[src/rtl/muldiv_ctrl.sv]
`default_nettype none
// ============================================================================
// Module   : muldiv_ctrl
// Purpose  : Iterative MULT/MULTU/DIV/DIVU sequencer owning HI/LO.
//            MULDIV_FAST_MUL_EN selects a single-cycle combinational multiply.
// Revision : 1.0
// ============================================================================
module muldiv_ctrl #(
    parameter int XLEN  = 32,
    parameter int CNT_W = 6
) (
    input  logic            clk,
    input  logic            rst,
    input  logic            start,
    input  logic [1:0]      op,
    input  logic [XLEN-1:0] rs_val,
    input  logic [XLEN-1:0] rt_val,
    input  logic            mthi_we,
    input  logic            mtlo_we,
    input  logic [XLEN-1:0] wdata,
    output logic            busy,
    output logic            done,
    output logic [XLEN-1:0] hi,
    output logic [XLEN-1:0] lo
);

    typedef enum logic [1:0] {
        S_IDLE = 2'd0,
        S_CALC = 2'd1,
        S_FIX  = 2'd2
    } state_t;

    localparam logic [CNT_W-1:0] c_last = CNT_W'(XLEN - 1);

    state_t            r_state;
    state_t            w_state_nxt;
    logic              r_isdiv;
    logic              r_sa;
    logic              r_sb;
    logic              r_dz;
    logic              r_done;
    logic [CNT_W-1:0]  r_cnt;
    logic [XLEN-1:0]   r_a;
    logic [XLEN-1:0]   r_b;
    logic [XLEN-1:0]   r_hi;
    logic [XLEN-1:0]   r_lo;
    // Shared accumulator: {partial product} for multiply, {remainder, quotient} for divide.
    logic [2*XLEN-1:0] r_p;

    logic              w_rs_neg;
    logic              w_rt_neg;
    logic [XLEN-1:0]   w_rs_mag;
    logic [XLEN-1:0]   w_rt_mag;
    logic [XLEN:0]     w_mul_add;
    logic [XLEN:0]     w_div_shift;
    logic [XLEN:0]     w_div_diff;
    logic [2*XLEN-1:0] w_prod_fix;
    logic [XLEN-1:0]   w_quo_fix;
    logic [XLEN-1:0]   w_rem_fix;
    logic              w_fast;
    logic [2*XLEN-1:0] w_fast_prod;

    assign w_rs_neg = op[0] & rs_val[XLEN-1];
    assign w_rt_neg = op[0] & rt_val[XLEN-1];
    assign w_rs_mag = w_rs_neg ? (~rs_val + 1'b1) : rs_val;
    assign w_rt_mag = w_rt_neg ? (~rt_val + 1'b1) : rt_val;

`ifdef MULDIV_FAST_MUL_EN
    assign w_fast      = ~op[1];
    assign w_fast_prod = {{XLEN{1'b0}}, w_rs_mag} * {{XLEN{1'b0}}, w_rt_mag};
`else
    assign w_fast      = 1'b0;
    assign w_fast_prod = '0;
`endif

    assign w_mul_add   = {1'b0, r_p[2*XLEN-1:XLEN]} + (r_b[0] ? {1'b0, r_a} : '0);
    assign w_div_shift = {r_p[2*XLEN-1:XLEN], r_p[XLEN-1]};
    assign w_div_diff  = w_div_shift - {1'b0, r_b};

    assign w_prod_fix = (r_sa ^ r_sb) ? (~r_p + 1'b1) : r_p;
    assign w_quo_fix  = (r_sa ^ r_sb) ? (~r_p[XLEN-1:0] + 1'b1) : r_p[XLEN-1:0];
    assign w_rem_fix  = r_sa ? (~r_p[2*XLEN-1:XLEN] + 1'b1) : r_p[2*XLEN-1:XLEN];

    always_ff @(posedge clk) begin
        if (rst) r_state <= S_IDLE;
        else     r_state <= w_state_nxt;
    end

    always_comb begin
        w_state_nxt = r_state;
        case (r_state)
            S_IDLE:  if (start) w_state_nxt = w_fast ? S_FIX : S_CALC;
            S_CALC:  if (r_cnt == c_last) w_state_nxt = S_FIX;
            S_FIX:   w_state_nxt = S_IDLE;
            default: w_state_nxt = S_IDLE;
        endcase
    end

    always_ff @(posedge clk) begin
        if (rst) begin
            r_isdiv <= 1'b0;
            r_sa    <= 1'b0;
            r_sb    <= 1'b0;
            r_dz    <= 1'b0;
            r_done  <= 1'b0;
            r_cnt   <= '0;
            r_a     <= '0;
            r_b     <= '0;
            r_p     <= '0;
            r_hi    <= '0;
            r_lo    <= '0;
        end else begin
            r_done <= (r_state == S_FIX);
            case (r_state)
                S_IDLE: begin
                    if (mthi_we) r_hi <= wdata;
                    if (mtlo_we) r_lo <= wdata;
                    if (start) begin
                        r_isdiv <= op[1];
                        r_sa    <= w_rs_neg;
                        r_sb    <= w_rt_neg;
                        r_dz    <= (rt_val == '0);
                        r_a     <= w_rs_mag;
                        r_b     <= w_rt_mag;
                        r_cnt   <= '0;
                        if (w_fast)     r_p <= w_fast_prod;
                        else if (op[1]) r_p <= {{XLEN{1'b0}}, w_rs_mag};
                        else            r_p <= '0;
                    end
                end
                S_CALC: begin
                    r_cnt <= r_cnt + CNT_W'(1);
                    if (r_isdiv) begin
                        // Restore (keep shifted value) when the trial subtract goes negative.
                        if (w_div_diff[XLEN])
                            r_p <= {w_div_shift[XLEN-1:0], r_p[XLEN-2:0], 1'b0};
                        else
                            r_p <= {w_div_diff[XLEN-1:0], r_p[XLEN-2:0], 1'b1};
                    end else begin
                        r_p <= {w_mul_add, r_p[XLEN-1:1]};
                        r_b <= r_b >> 1;
                    end
                end
                S_FIX: begin
                    if (r_isdiv) begin
                        // A zero divisor leaves the dividend in the remainder, so only LO is forced.
                        r_lo <= r_dz ? '1 : w_quo_fix;
                        r_hi <= w_rem_fix;
                    end else begin
                        r_hi <= w_prod_fix[2*XLEN-1:XLEN];
                        r_lo <= w_prod_fix[XLEN-1:0];
                    end
                end
                default: ;
            endcase
        end
    end

    assign busy = (r_state != S_IDLE);
    assign done = r_done;
    assign hi   = r_hi;
    assign lo   = r_lo;

endmodule
`default_nettype wire

[config.mk]
export PLATFORM = asap7
export DESIGN_NAME = muldiv_ctrl
export DESIGN_NICKNAME = d
export VERILOG_FILES = /design/src/rtl/muldiv_ctrl.sv
export SDC_FILE = /design/constraint.sdc
export NUM_CORES = 1
export LEC_CHECK = 0
export BUFFER_PORTS_ARGS = -buffer_cell BUFx2_ASAP7_75t_R
export CAP_MARGIN = 20
export CORE_MARGIN = 1
export CORE_UTILIZATION = 35
export CORNER = WC
export CTS_CLUSTER_DIAMETER = 50
export DETAILED_ROUTE_END_ITERATION = 8
export GPL_ROUTABILITY_DRIVEN = 0
export PLACE_DENSITY = 0.58
export SKIP_LAST_GASP = 1
export SLEW_MARGIN = 40
export SYNTH_ARGS = -nofsm -noshare
export SYNTH_HDL_FRONTEND = slang
export SYNTH_SLANG_ARGS = --single-unit
[constraint.sdc]
# times in ps, capacitances in fF
create_clock -name clk -period 925 [get_ports clk]
set_input_delay 46.25 -clock clk [delete_from_list [all_inputs] [get_ports clk]]
set_output_delay 46.25 -clock clk [all_outputs]
set_load 0.5 [all_outputs]
After elaboration in Yosys (flattened, before gate mapping)

Cells that the tools add are included.

Flip-flop bits (word level): 205
Input port bits: 103

Bitwise logic cells: 8
Equality and inequality tests: 8
Reductions and logical operators: 11
Muxes and demuxes: 26
Add/subtract/negate cells: 8

Operators by type and width:

| kind                                                            | number |
|---|---|
| 32-bit 2-to-1 mux                                               | 13 |
| 64-bit 2-to-1 mux                                               | 4 |
| 32-bit case mux with 2 select lines                             | 3 |
| 32-bit by 1-bit adder with 32-bit output, second input constant | 4 |
| 32-bit inverter                                                 | 4 |
| 64-bit case mux with 2 select lines                             | 1 |
| 64-bit by 1-bit adder with 64-bit output, second input constant | 1 |
| 64-bit inverter                                                 | 1 |
| 32-bit by 32-bit adder with 33-bit output                       | 1 |
| 33-bit by 32-bit subtractor with 33-bit output                  | 1 |
| 32-bit zero test                                                | 1 |
| 6-bit case mux with 2 select lines                              | 1 |
| 2-bit inequality test, second input constant                    | 5 |
| 2-bit AND reduction                                             | 5 |
| 6-bit by 1-bit adder with 6-bit output, second input constant   | 1 |
| 6-bit by 5-bit == test with 1-bit output, second input constant | 1 |
| 6-bit 2-to-1 mux                                                | 1 |
| 2-bit nonzero test                                              | 3 |
| 2-bit 2-to-1 mux                                                | 2 |
| 2-bit case mux with 2 select lines                              | 1 |
| 3-bit AND reduction                                             | 1 |
| 1-bit AND                                                       | 2 |
| 2-bit by 1-bit == test with 1-bit output, second input constant | 1 |
| 2-bit == test, second input constant                            | 1 |
| 2 further kinds                                                 | 2 |

Depth between registers and ports, before layout

Gate-level depths: netlist of the first run.

Depth in word-level cells: 6
Depth in mapped cells: 18

Worst setup path after synthesis of the first run

Ideal clock, no wire load.

Kind: reg-to-reg
Start point: reg r_b[0]
End point: reg r_p[63]
Setup slack: 69.0 ps
Setup time: 27.6 ps
Period minus slack after synthesis: 856.0 ps
Data arrival time: 828.4 ps
Required time: 897.4 ps
Stages on the path, launching flop included: 19
Cells stage by stage: DFFHQNx1 > BUFx2 > BUFx2 > BUFx2 > BUFx2 > BUFx2 > OR2x2 > FAx1 > INVx1 > AO21x1 > OA33x2 > AO21x1 > AO21x1 > OAI21x1 > AOI221x1 > OR3x1 > NAND2x1 > OA211x2 > BUFx2

Word-level cells in the longest chain between the ends: 4
Elaborated cells between the ends (all ways): 6

Ends and longest elaborated chain:

| what                                                                                       | RTL line | source |
|---|---|---|
| start, declared                                                                            | 44       | `logic [XLEN-1:0] r_b;` |
| start signal, assigned                                                                     | 124      | `r_b <= w_rt_mag;` |
| start signal, assigned                                                                     | 141      | `r_b <= r_b >> 1;` |
| 33-bit by 32-bit subtractor with 33-bit output / 32-bit 2-to-1 mux (equally long branches) | 78, 76   |  |
| 64-bit 2-to-1 mux / 32-bit by 32-bit adder with 33-bit output (equally long branches)      | 135, 76  |  |
| 64-bit 2-to-1 mux (*)                                                                      | 133      | `if (r_isdiv) begin` |
| 64-bit case mux with 2 select lines (*)                                                    | 114      | `case (r_state)` |
| end signal, assigned                                                                       | 136      | `r_p <= {w_div_shift[XLEN-1:0], r_p[XLEN-2:0], 1'b0};` |
| end signal, assigned                                                                       | 138      | `r_p <= {w_div_diff[XLEN-1:0], r_p[XLEN-2:0], 1'b1};` |
| end signal, assigned                                                                       | 140      | `r_p <= {w_mul_add, r_p[XLEN-1:1]};` |
| end, declared                                                                              | 48       | `logic [2*XLEN-1:0] r_p;` |

Every way passes the cells marked *; elsewhere a longest branch is shown, timed or not.
A chain may end at the register's enable or synchronous reset.

Worst setup path after layout of the first run

Start point: reg r_b[0]
End point: reg r_p[60]

Same word-level chain as after synthesis.

==> summary.md, run 1 <==
| Metric | Value |
|---|---|
| Outcome | finished clean |
| Routed WL | 8540 um |
| Clock-pin slew on the worst setup and hold paths | 23 ps |
| Fin. max-slew vios | 0 |
| Total core area | 821 um^2 |
| Crit share post-route | 84.2% |
| Yosys warns | 1 |
| Worst path max stage delay | 132 ps |
| Chip height | 30.7 um |
| Clock buffer depth | 3 |
| DR vias | 23544 |
| Setup violators final | 0 |
| Largest net degree at the start of global routing | 95 |
| DR iter-0 viols | 580 |
| Grt M2 use | 24.4% |
| Crit path required time | 1036 ps |
| Crit-path leading delay family | compound AO/OA/AOI/OAI gates |
| GRT Util Overall | 10.5% |
| Num CTS Buffers | 15 |
| Fmax | 1280 MHz |
| Worst path cell trace | BUFx6f > BUFx16f > BUFx12f > NOR2x1 > XNOR2x2 > AO32x1 > NAND2x1 > OR3x1 > OA21x2 > AND3x1 > OA21x2 > XNOR2x2 > AO222x2 |
| Final Cell Area | 304 um^2 |
| Crit path max fanout | 31 |
| Clock Sink Count | 205 |
| Crit path DAT | 889 ps |
| Worst clock skew | 14.8 ps |
| Worst rel slew slack | 41.1% |
| Worst path bufs/invs | 3 |
| Grt total ovfl | 0 |
| Fin. Hold Viols | 0 |
| Synth area leader | DFFHQNx1 |
| Final Util | 37.1% |
| Startpoint type of the worst setup path | flip-flop |
| CTS tree | built |
| Routed Antenna Nets | 0 |
| Worst skew pair latency | 126 ps |
| Synth top area share | 20.7% |
| # diodes | 0 |
| Post-synthesis sequential element count | 205 |
| Grt M3 use | 21.8% |
| Slowest cell on crit path | DFFHQNx3 |
| Drt first pass iters | 4 |
| Layout cell share with drive strength beyond 1 | 46.8% |
| Starting Density | 35.2% |
| H-Tree Depth | 1 |
| Post-CTS setup buffers | 0 |
| GR peak layer | M2 |
| RSZ-0062 raised after global routing | false |
| Worst-Margin Slew | 189 ps |
| DRC errors left | 0 |
| CP Capture Type | flip-flop |
| Post-Synthesis Cells | 2494 |
| DP Wirelength | 6820 um |
| Io pins | 169 |
| Most frequent cell after synthesis | BUFx2 |
| Die area | 943 um^2 |
| Top_reg_cell synth | DFFHQNx1 |
| Async S/R FF share, synth | 0% |
| Mean Syn Cell Area | 0.116 um^2 |
| Worst VDD drop | 1140 uV |
| Vias in the first global route | 20761 |
| Top cells by area, synth | DFFHQNx1 21%, XNOR2x2 11%, BUFx2 7.0%, AO21x1 6.9%, OA211x2 6.8% |
| Layout Area Growth over Synthesis | 5.44% |
| Sequential fraction of the synthesis area | 20.7% |
| Post-synth top cells | 279 x BUFx2, 226 x AO21x1, 205 x DFFHQNx1 |
| Nets | 2605 |
| Placed Instance Area | 294 um^2 |
| Worst hold path class | in -> reg |
| Root Buffer | BUFx8 |
| Row cnt | 106 |
| Setup TNS | 0 ps |
| First-pass GRT wire length | 12300 um |
| Critical path class | reg -> reg |
| Leakage | 3.96 uW |
| Die Wd | 30.7 um |
| Max-cap viol count | 0 |
| Library cells used by synthesis | 45 |
| Vias per cell | 8.48 |
| Avg WL per Cell | 3.08 um |
| PortBufs | 168 |
| Minimum clock period | 779 ps |
| Mapped Area | 289 um^2 |
| Syn nets | 2599 |
| Grt M4 use | 2.90% |
| Cell Pwr Density | 2430 mW/mm^2 |
repair_timing:
action,4_1_cts,5_1_grt
endpoints found under the hold margin,29,0
hold buffers,29,0
resized for setup,0,0
report_power, final:
group	switching, uW	internal, uW
Sequential	23.9	229
Combinational	137	161
Clock	83.2	101
Total	244	490
through the flow:
stage                     setup WS (ps)  total power [uW]  hold slack, ps  std cells
after global placement              163               550            93.4       2700
after floorplan                    69.0               510            60.1       2494
final                               146               738            3.96       2775
after detailed placement            161               553            93.7       2711
after CTS                           155               733           0.176       2766
after global routing                131               758            2.06       2775
placed cells by master, fill, tap and decap left out, types with 25 or more instances in the layout:
cell type    n
MAJx2       36
AND3x1      96
OA21x2     124
BUFx2      248
NOR2x1      87
AOI21x1     25
XNOR2x2    195
AO221x1     41
AO32x1      39
OR3x1       82
AND4x1      48
AO21x1     225
XOR2x2      56
NAND2x1    167
DFFHQNx1   202
INVx1      192
OAI21x1     50
OA211x2    167
OA22x2      27
OR2x2       71
AND2x2     164
registers in the layout (all words and copies together), names as in the netlist:
name	cells
r_isdiv	1
r_state	2
r_dz	1
r_a	32
hi	32
r_sb	1
r_sa	1
done	1
lo	32
r_p	64
r_cnt	6
r_b	32
final cells by class:
class	instances	area [um^2]
Fill cell	4062	516
Tap cell	266	7.76
Sequential cell	205	59.9
Clock buffer	22	5.60
Inverter	195	8.60
Clock inverter	4	0.612
Timing Repair Buffer	273	22.4
Multi-Input combinational cell	1810	199
final timing paths:
check	from	end	slack, ps	depth (start not counted)
setup reg to reg	r_b[0]	r_p[60]	146	13
hold reg to reg	r_cnt[5]	r_state[1]	96	1
hold / removal	op[0]	r_a[31]	4	3
setup / recovery	r_b[0]	r_p[60]	146	13
tightest hold or removal path: stages:
cell     delay, ps
BUFx2           32
AOI21x1         22
OA211x2         47
cell families after synthesis:
family                   Yosys count  share of synthesized area, %
XOR/XNOR                         252                          14.0
buffers and inverters            479                          10.2
AO/OA/AOI/OAI                    758                          29.4
adder cells (fa/ha/maj)           38                          1.78
AND/OR/NAND/NOR                  762                          23.9
flip-flops                       205                          20.7
layer usage:
metal / routed length [um] / part of all wire [%] / up-vias
M6: 1 / 0.012 / 2
M3: 4160 / 49 / 1576
M4: 867 / 10 / 221
M5: 226 / 2.6 / 6
M2: 3280 / 38 / 13109
M1: - / - / 8630
M7: 5 / 0.059 / -
(Power assumes the default switching activity.)
==> inputs of run 2 (changes only) <==
==> constraint.sdc (replaced) <==
# times in ps, capacitances in fF
create_clock -name clk -period 755 [get_ports clk]
set_input_delay 37.75 -clock clk [delete_from_list [all_inputs] [get_ports clk]]
set_output_delay 37.75 -clock clk [all_outputs]
set_load 0.5 [all_outputs]
==> summary.md, run 2 (synthesized netlist as in run 1, its figures left out) <==
| Metric | Value |
|---|---|
| Die area | 943 um^2 (unchanged) |
| Clock buffer depth | 3 (unchanged) |
| Leakage | 4.02 uW (was 3.96 uW) |
| Non-filler cells, final | 2827 (was 2775) |
| Max FFs per register | 64 (unchanged) |
| Critical path class | reg -> reg (unchanged) |
| Worst rel slew slack | 41.1% (about the same) |
| Worst Setup SP | r_b[0] (unchanged) |
| Worst R2R Setup Slack | 12 ps (was 146 ps) |
| Commonest non-fill, non-tap cell in the layout | BUFx2 (unchanged) |
| Startpoint type of the worst setup path | flip-flop (unchanged) |
| DRC errors left | 0 (unchanged) |
| RSZ-0062 raised after global routing | true (was false) |
| DR vias | 23722 (was 23544) |
| Worst path max stage delay | 112 ps (was 132 ps) |
| DP Wirelength | 6980 um (was 6820 um) |
| Max-cap viol count | 0 (unchanged) |
| Fmax | 1350 MHz (was 1280 MHz) |
| Slowest cell on crit path | DFFHQNx3 (unchanged) |
| Cell Pwr Density | 2960 mW/mm^2 (was 2430 mW/mm^2) |
| R2R Path End | r_p[60] (unchanged) |
| GRT Util Overall | 10.7% (was 10.5%) |
| Fin. Hold Viols | 0 (unchanged) |
| Worst hold path class | in -> reg (unchanged) |
| Layout cell share with drive strength beyond 1 | 48.0% (was 46.8%) |
| Clock-pin slew on the worst setup and hold paths | 23 ps (about the same) |
| Routed WL | 8670 um (was 8540 um) |
| First-pass GRT wire length | 12400 um (was 12300 um) |
| Commonest non-fill, non-tap cells in the layout | 300 x BUFx2, 224 x AO21x1, 202 x DFFHQNx1 (was 248 x BUFx2, 225 x AO21x1, 202 x DFFHQNx1) |
| # diodes | 0 (unchanged) |
| Outcome | finished clean (unchanged) |
| Routed Antenna Nets | 0 (unchanged) |
| Vias per cell | 8.39 (was 8.48) |
| Avg WL per Cell | 3.07 um (was 3.08 um) |
| Crit share post-route | 98.4% (was 84.2%) |
| Row cnt | 106 (unchanged) |
| Fin. max-slew vios | 0 (unchanged) |
| Worst VDD drop | 1350 uV (was 1140 uV) |
| Nets | 2657 (was 2605) |
| Worst-Margin Slew | 188 ps (was 189 ps) |
| Vias in the first global route | 20867 (was 20761) |
| Num CTS Buffers | 15 (unchanged) |
| Final setup margin | 12.3 ps (was 146 ps) |
| Starting Density | 35.2% (unchanged) |
| Crit path required time | 868 ps (was 1036 ps) |
| CTS tree | built (unchanged) |
| Setup crit end | r_p[60] (unchanged) |
| Root Buffer | BUFx8 (unchanged) |
| Worst path cell trace | BUFx10 > BUFx5 > NOR2x1 > XNOR2x2 > AO32x1 > NAND2x1 > OR3x1 > OA21x2 > AND3x1 > OA21x2 > XNOR2x2 > AO222x2 (was BUFx6f > BUFx16f > BUFx12f > NOR2x1 > XNOR2x2 > AO32x1 > NAND2x1 > OR3x1 > OA21x2 > AND3x1 > OA21x2 > XNOR2x2 > AO222x2) |
| Largest net degree at the start of global routing | 65 (was 95) |
| DR iter-0 viols | 588 (was 580) |
| RR Startpoint | r_b[0] (unchanged) |
| Clock Sink Count | 205 (unchanged) |
| Worst clock skew | 12.2 ps (was 14.8 ps) |
| Fin Hold WS | 5.98 ps (was 3.96 ps) |
| Chip height | 30.7 um (unchanged) |
| Worst reg2reg path depth | 12 (was 13) |
| Crit path max fanout | 40 (was 31) |
| H-Tree Depth | 1 (unchanged) |
| Drt first pass iters | 5 (was 4) |
| Minimum clock period | 743 ps (was 779 ps) |
| Placed cell count | 2753 (was 2711) |
| CP Capture Type | flip-flop (unchanged) |
| Worst skew pair latency | 124 ps (was 126 ps) |
| Die Wd | 30.7 um (unchanged) |
| Layout Area Growth over Synthesis | 6.42% (was 5.44%) |
| Grt total ovfl | 0 (unchanged) |
| Dpl ws | 18.2 ps (was 161 ps) |
| Crit path DAT | 855 ps (was 889 ps) |
| Setup violators final | 0 (unchanged) |
| Final Util | 37.4% (was 37.1%) |
| Top reg by flops | r_p (unchanged) |
| Io pins | 169 (unchanged) |
| PortBufs | 168 (unchanged) |
| Total core area | 821 um^2 (unchanged) |
[run 2: changes by cell type in the layout (fill, tap and decap cells not counted), moves of 2 or more]
cell	before	now
BUFx12f	3	0
BUFx16f	14	12
BUFx2	248	300
BUFx3	5	9
BUFx5	0	3
BUFx6f	14	9
INVx3	2	4
INVx5	0	2
[run 2: per-stage QoR]
step | area (um^2) | total power, uW | setup TNS, ps
2_1_floorplan | 289 | 626 | -3.55
3_3_place_gp | 296 | 677 | 0
3_5_place_dp | 297 | 680 | 0
4_1_cts | 306 | 906 | 0
5_1_grt | 307 | 933 | -2.41
6_report | 307 | 910 | 0
[run 2: final cells by class]
class / instances / area (um^2)
clock buffers: 18 / 5.37
clock inverters: 8 / 0.991
fillers: 4041 / 514
inverters: 195 / 8.62
multi-input cells: 1810 / 199
flip-flops and latches: 205 / 59.9
well taps: 266 / 7.76
repair buffers: 325 / 25.1
[run 2: how the worst min path moves through the flow]
stage          startpoint     end  slack, ps  cells past startpoint
6_report        wdata[27]  lo[27]          6                      3
5_1_grt         wdata[13]  lo[13]          2                      3
4_1_cts          wdata[7]   lo[7]        0.3                      3
3_5_place_dp     wdata[0]   lo[0]         87                      3
3_3_place_gp     wdata[0]   lo[0]         85                      3
2_1_floorplan    wdata[0]   lo[0]         52                      2
[run 2: worst max-delay path: cells and delay by family (launching register included)]
| family | cells | cell delay, ps |
|---|---|---|
| compound gates | 4 | 201 |
| simple gates | 4 | 154 |
| buf+inv | 2 | 136 |
| xor+xnor | 2 | 115 |
| flops | 1 | 112 |
[run 2: repair_timing]
| item | in CTS | in global routing |
|---|---|---|
| hold buffers | 40 | 3 |
| resized for setup | 0 | 1 |
| setup buffers | 0 | 1 |
| endpoints found under the setup margin | 0 | 8 |
| endpoints found under the hold margin | 50 | 3 |
[run 2: routing by layer]
metal | global-route usage [%] | wire (um) | up-vias
M7 | 0 | 0 | -
M3 | 23.0 | 4380 | 1503
M1 | - | - | 8734
M5 | 1.75 | 205 | 2
M4 | 2.07 | 768 | 212
M2 | 24.7 | 3320 | 13271
M6 | 0 | 0 | 0
[run 2: power breakdown]
group          internal [uW]  switching, uW  total (uW)
combinational            198            173         374
sequential               280           25.1         306
clock                    123            106         229
total                    602            304         910
==> inputs of run 3 (changes only) <==
--- a/config.mk
+++ b/config.mk
@@ -7,6 +7,7 @@
 export LEC_CHECK = 0
 export BUFFER_PORTS_ARGS = -buffer_cell BUFx2_ASAP7_75t_R
 export CAP_MARGIN = 20
+export CORE_ASPECT_RATIO = 1.5
 export CORE_MARGIN = 1
 export CORE_UTILIZATION = 35
 export CORNER = WC
==> summary.md, run 3 (synthesized netlist as in run 1, its figures left out) <==
| Metric | Value |
|---|---|
| Outcome | finished clean (unchanged) |
| Clock-pin slew on the worst setup and hold paths | 23 ps (about the same) |
| Worst rel slew slack | 41.7% (was 41.1%) |
| Io pins | 169 (unchanged) |
| Routed Antenna Nets | 0 (unchanged) |
| Setup TNS | 0 ps (unchanged) |
| RSZ-0062 raised after global routing | false (was true) |
| Commonest non-fill, non-tap cell in the layout | BUFx2 (unchanged) |
| Critical path class | reg -> reg (unchanged) |
| Total core area | 814 um^2 (was 821 um^2) |
| Num CTS Buffers | 14 (was 15) |
| Commonest non-fill, non-tap cells in the layout | 286 x BUFx2, 223 x AO21x1, 202 x DFFHQNx1 (was 300 x BUFx2, 224 x AO21x1, 202 x DFFHQNx1) |
| Row cnt | 129 (was 106) |
| Starting Density | 35.4% (was 35.2%) |
| # diodes | 0 (unchanged) |
| Layout Area Growth over Synthesis | 5.90% (was 6.42%) |
| GRT Util Overall | 10.2% (was 10.7%) |
| Fmax | 1350 MHz (about the same) |
| Layout cell share with drive strength beyond 1 | 47.8% (was 48.0%) |
| Startpoint type of the worst setup path | flip-flop (unchanged) |
| Clock buffer depth | 3 (unchanged) |
| Leakage | 4.00 uW (was 4.02 uW) |
| Fin Hold WS | 5.31 ps (was 5.98 ps) |
| Crit path required time | 863 ps (was 868 ps) |
| Crit path DAT | 847 ps (was 855 ps) |
| Chip height | 37.2 um (was 30.7 um) |
| DP Wirelength | 6760 um (was 6980 um) |
| Worst skew pair latency | 121 ps (was 124 ps) |
| Placed cell count | 2750 (was 2753) |
| Cell Pwr Density | 2880 mW/mm^2 (was 2960 mW/mm^2) |
| DR vias | 23284 (was 23722) |
| First-pass GRT wire length | 12200 um (was 12400 um) |
| DR iter-0 viols | 582 (was 588) |
| Final Cell Area | 306 um^2 (was 307 um^2) |
| Non-filler cells, final | 2810 (was 2827) |
| Setup violators final | 0 (unchanged) |
| Largest net degree at the start of global routing | 57 (was 65) |
| Worst VDD drop | 1580 uV (was 1350 uV) |
| Clock Sink Count | 205 (unchanged) |
| Max-cap viol count | 0 (unchanged) |
| Worst-Margin Slew | 187 ps (was 188 ps) |
| Final Util | 37.5% (was 37.4%) |
| Avg WL per Cell | 2.99 um (was 3.07 um) |
| Fin. max-slew vios | 0 (unchanged) |
| Crit path max fanout | 41 (was 40) |
| Die area | 946 um^2 (was 943 um^2) |
| Placed Instance Area | 297 um^2 (about the same) |
| Nets | 2650 (was 2657) |
| Die Wd | 25.4 um (was 30.7 um) |
| Vias in the first global route | 20632 (was 20867) |
| Post-CTS Resized | 0 (unchanged) |
| Vias per cell | 8.29 (was 8.39) |
| Routed WL | 8400 um (was 8670 um) |
| Minimum clock period | 739 ps (was 743 ps) |
| Top reg by flops | r_p (unchanged) |
| PortBufs | 168 (unchanged) |
| Grt total ovfl | 0 (unchanged) |
| H-Tree Depth | 1 (unchanged) |
| DRC errors left | 0 (unchanged) |
| Drt first pass iters | 4 (was 5) |
| Root Buffer | BUFx8 (unchanged) |
| Crit share post-route | 97.9% (was 98.4%) |
| Max FFs per register | 64 (unchanged) |
| Worst hold path class | in -> reg (unchanged) |
| CP Capture Type | flip-flop (unchanged) |
| Worst clock skew | 10.6 ps (was 12.2 ps) |
| CTS tree | built (unchanged) |
| Fin. Hold Viols | 0 (unchanged) |
-- run 3: cell types whose count changed in the layout (fill, tap and decap cells not counted), moves of 2 or more --
cell    before  now
INVx5        2    0
BUFx2      300  286
INVx3        4    2
BUFx3        9   16
BUFx24       2    0
BUFx6f       9   13
INVx6        0    2
-- run 3: timing repair --
action	CTS	global route
setup buffers	0	0
endpoints found under the hold margin	31	0
hold buffers	31	0
-- run 3: power breakdown --
part	switching, uW	total, uW	internal (uW)
Combinational	168	369	198
Sequential	24.1	305	280
Clock	97.2	204	107
-- run 3: final cells by class --
class / count / area (um^2)
Fill cell: 3956 / 509
Timing Repair Buffer: 319 / 24.9
Tap cell: 258 / 7.52
Clock inverter: 4 / 0.379
Multi-Input combinational cell: 1810 / 199
Sequential cell: 205 / 59.9
Clock buffer: 19 / 4.88
Inverter: 195 / 8.60
-- run 3: worst paths after layout --
check | end | slack (ps) | from | cells past startpoint
setup / recovery | r_p[60] | 16 | r_b[0] | 12
setup reg to reg | r_p[60] | 16 | r_b[0] | 12
hold reg to reg | r_state[1] | 98 | r_cnt[5] | 1
hold / removal | r_p[1] | 5 | rst | 4
-- run 3: critical path: stages (launching register included) --
cell and delay [ps]:
DFFHQNx3 117, BUFx6f 57, BUFx6f 72, NOR2x1 32, XNOR2x2 65, AO32x1 54
NAND2x1 33, OR3x1 31, OA21x2 31, AND3x1 52, OA21x2 43, XNOR2x2 54
AO222x2 60
-- run 3: stage by stage --
step	setup WS, ps	total power, uW
CTS	27.9	877
global placement	30.8	673
floorplan	-3.55	626
finish	15.6	879
detailed placement	28.1	676
global route	5.58	903
-- run 3: routing by layer --
layer  track usage (%)  wire [um]
M2                22.2       3030
M5                1.52        159
M3                23.6       4500
M4                1.56        710
M6                   0          0
M7                   0          0
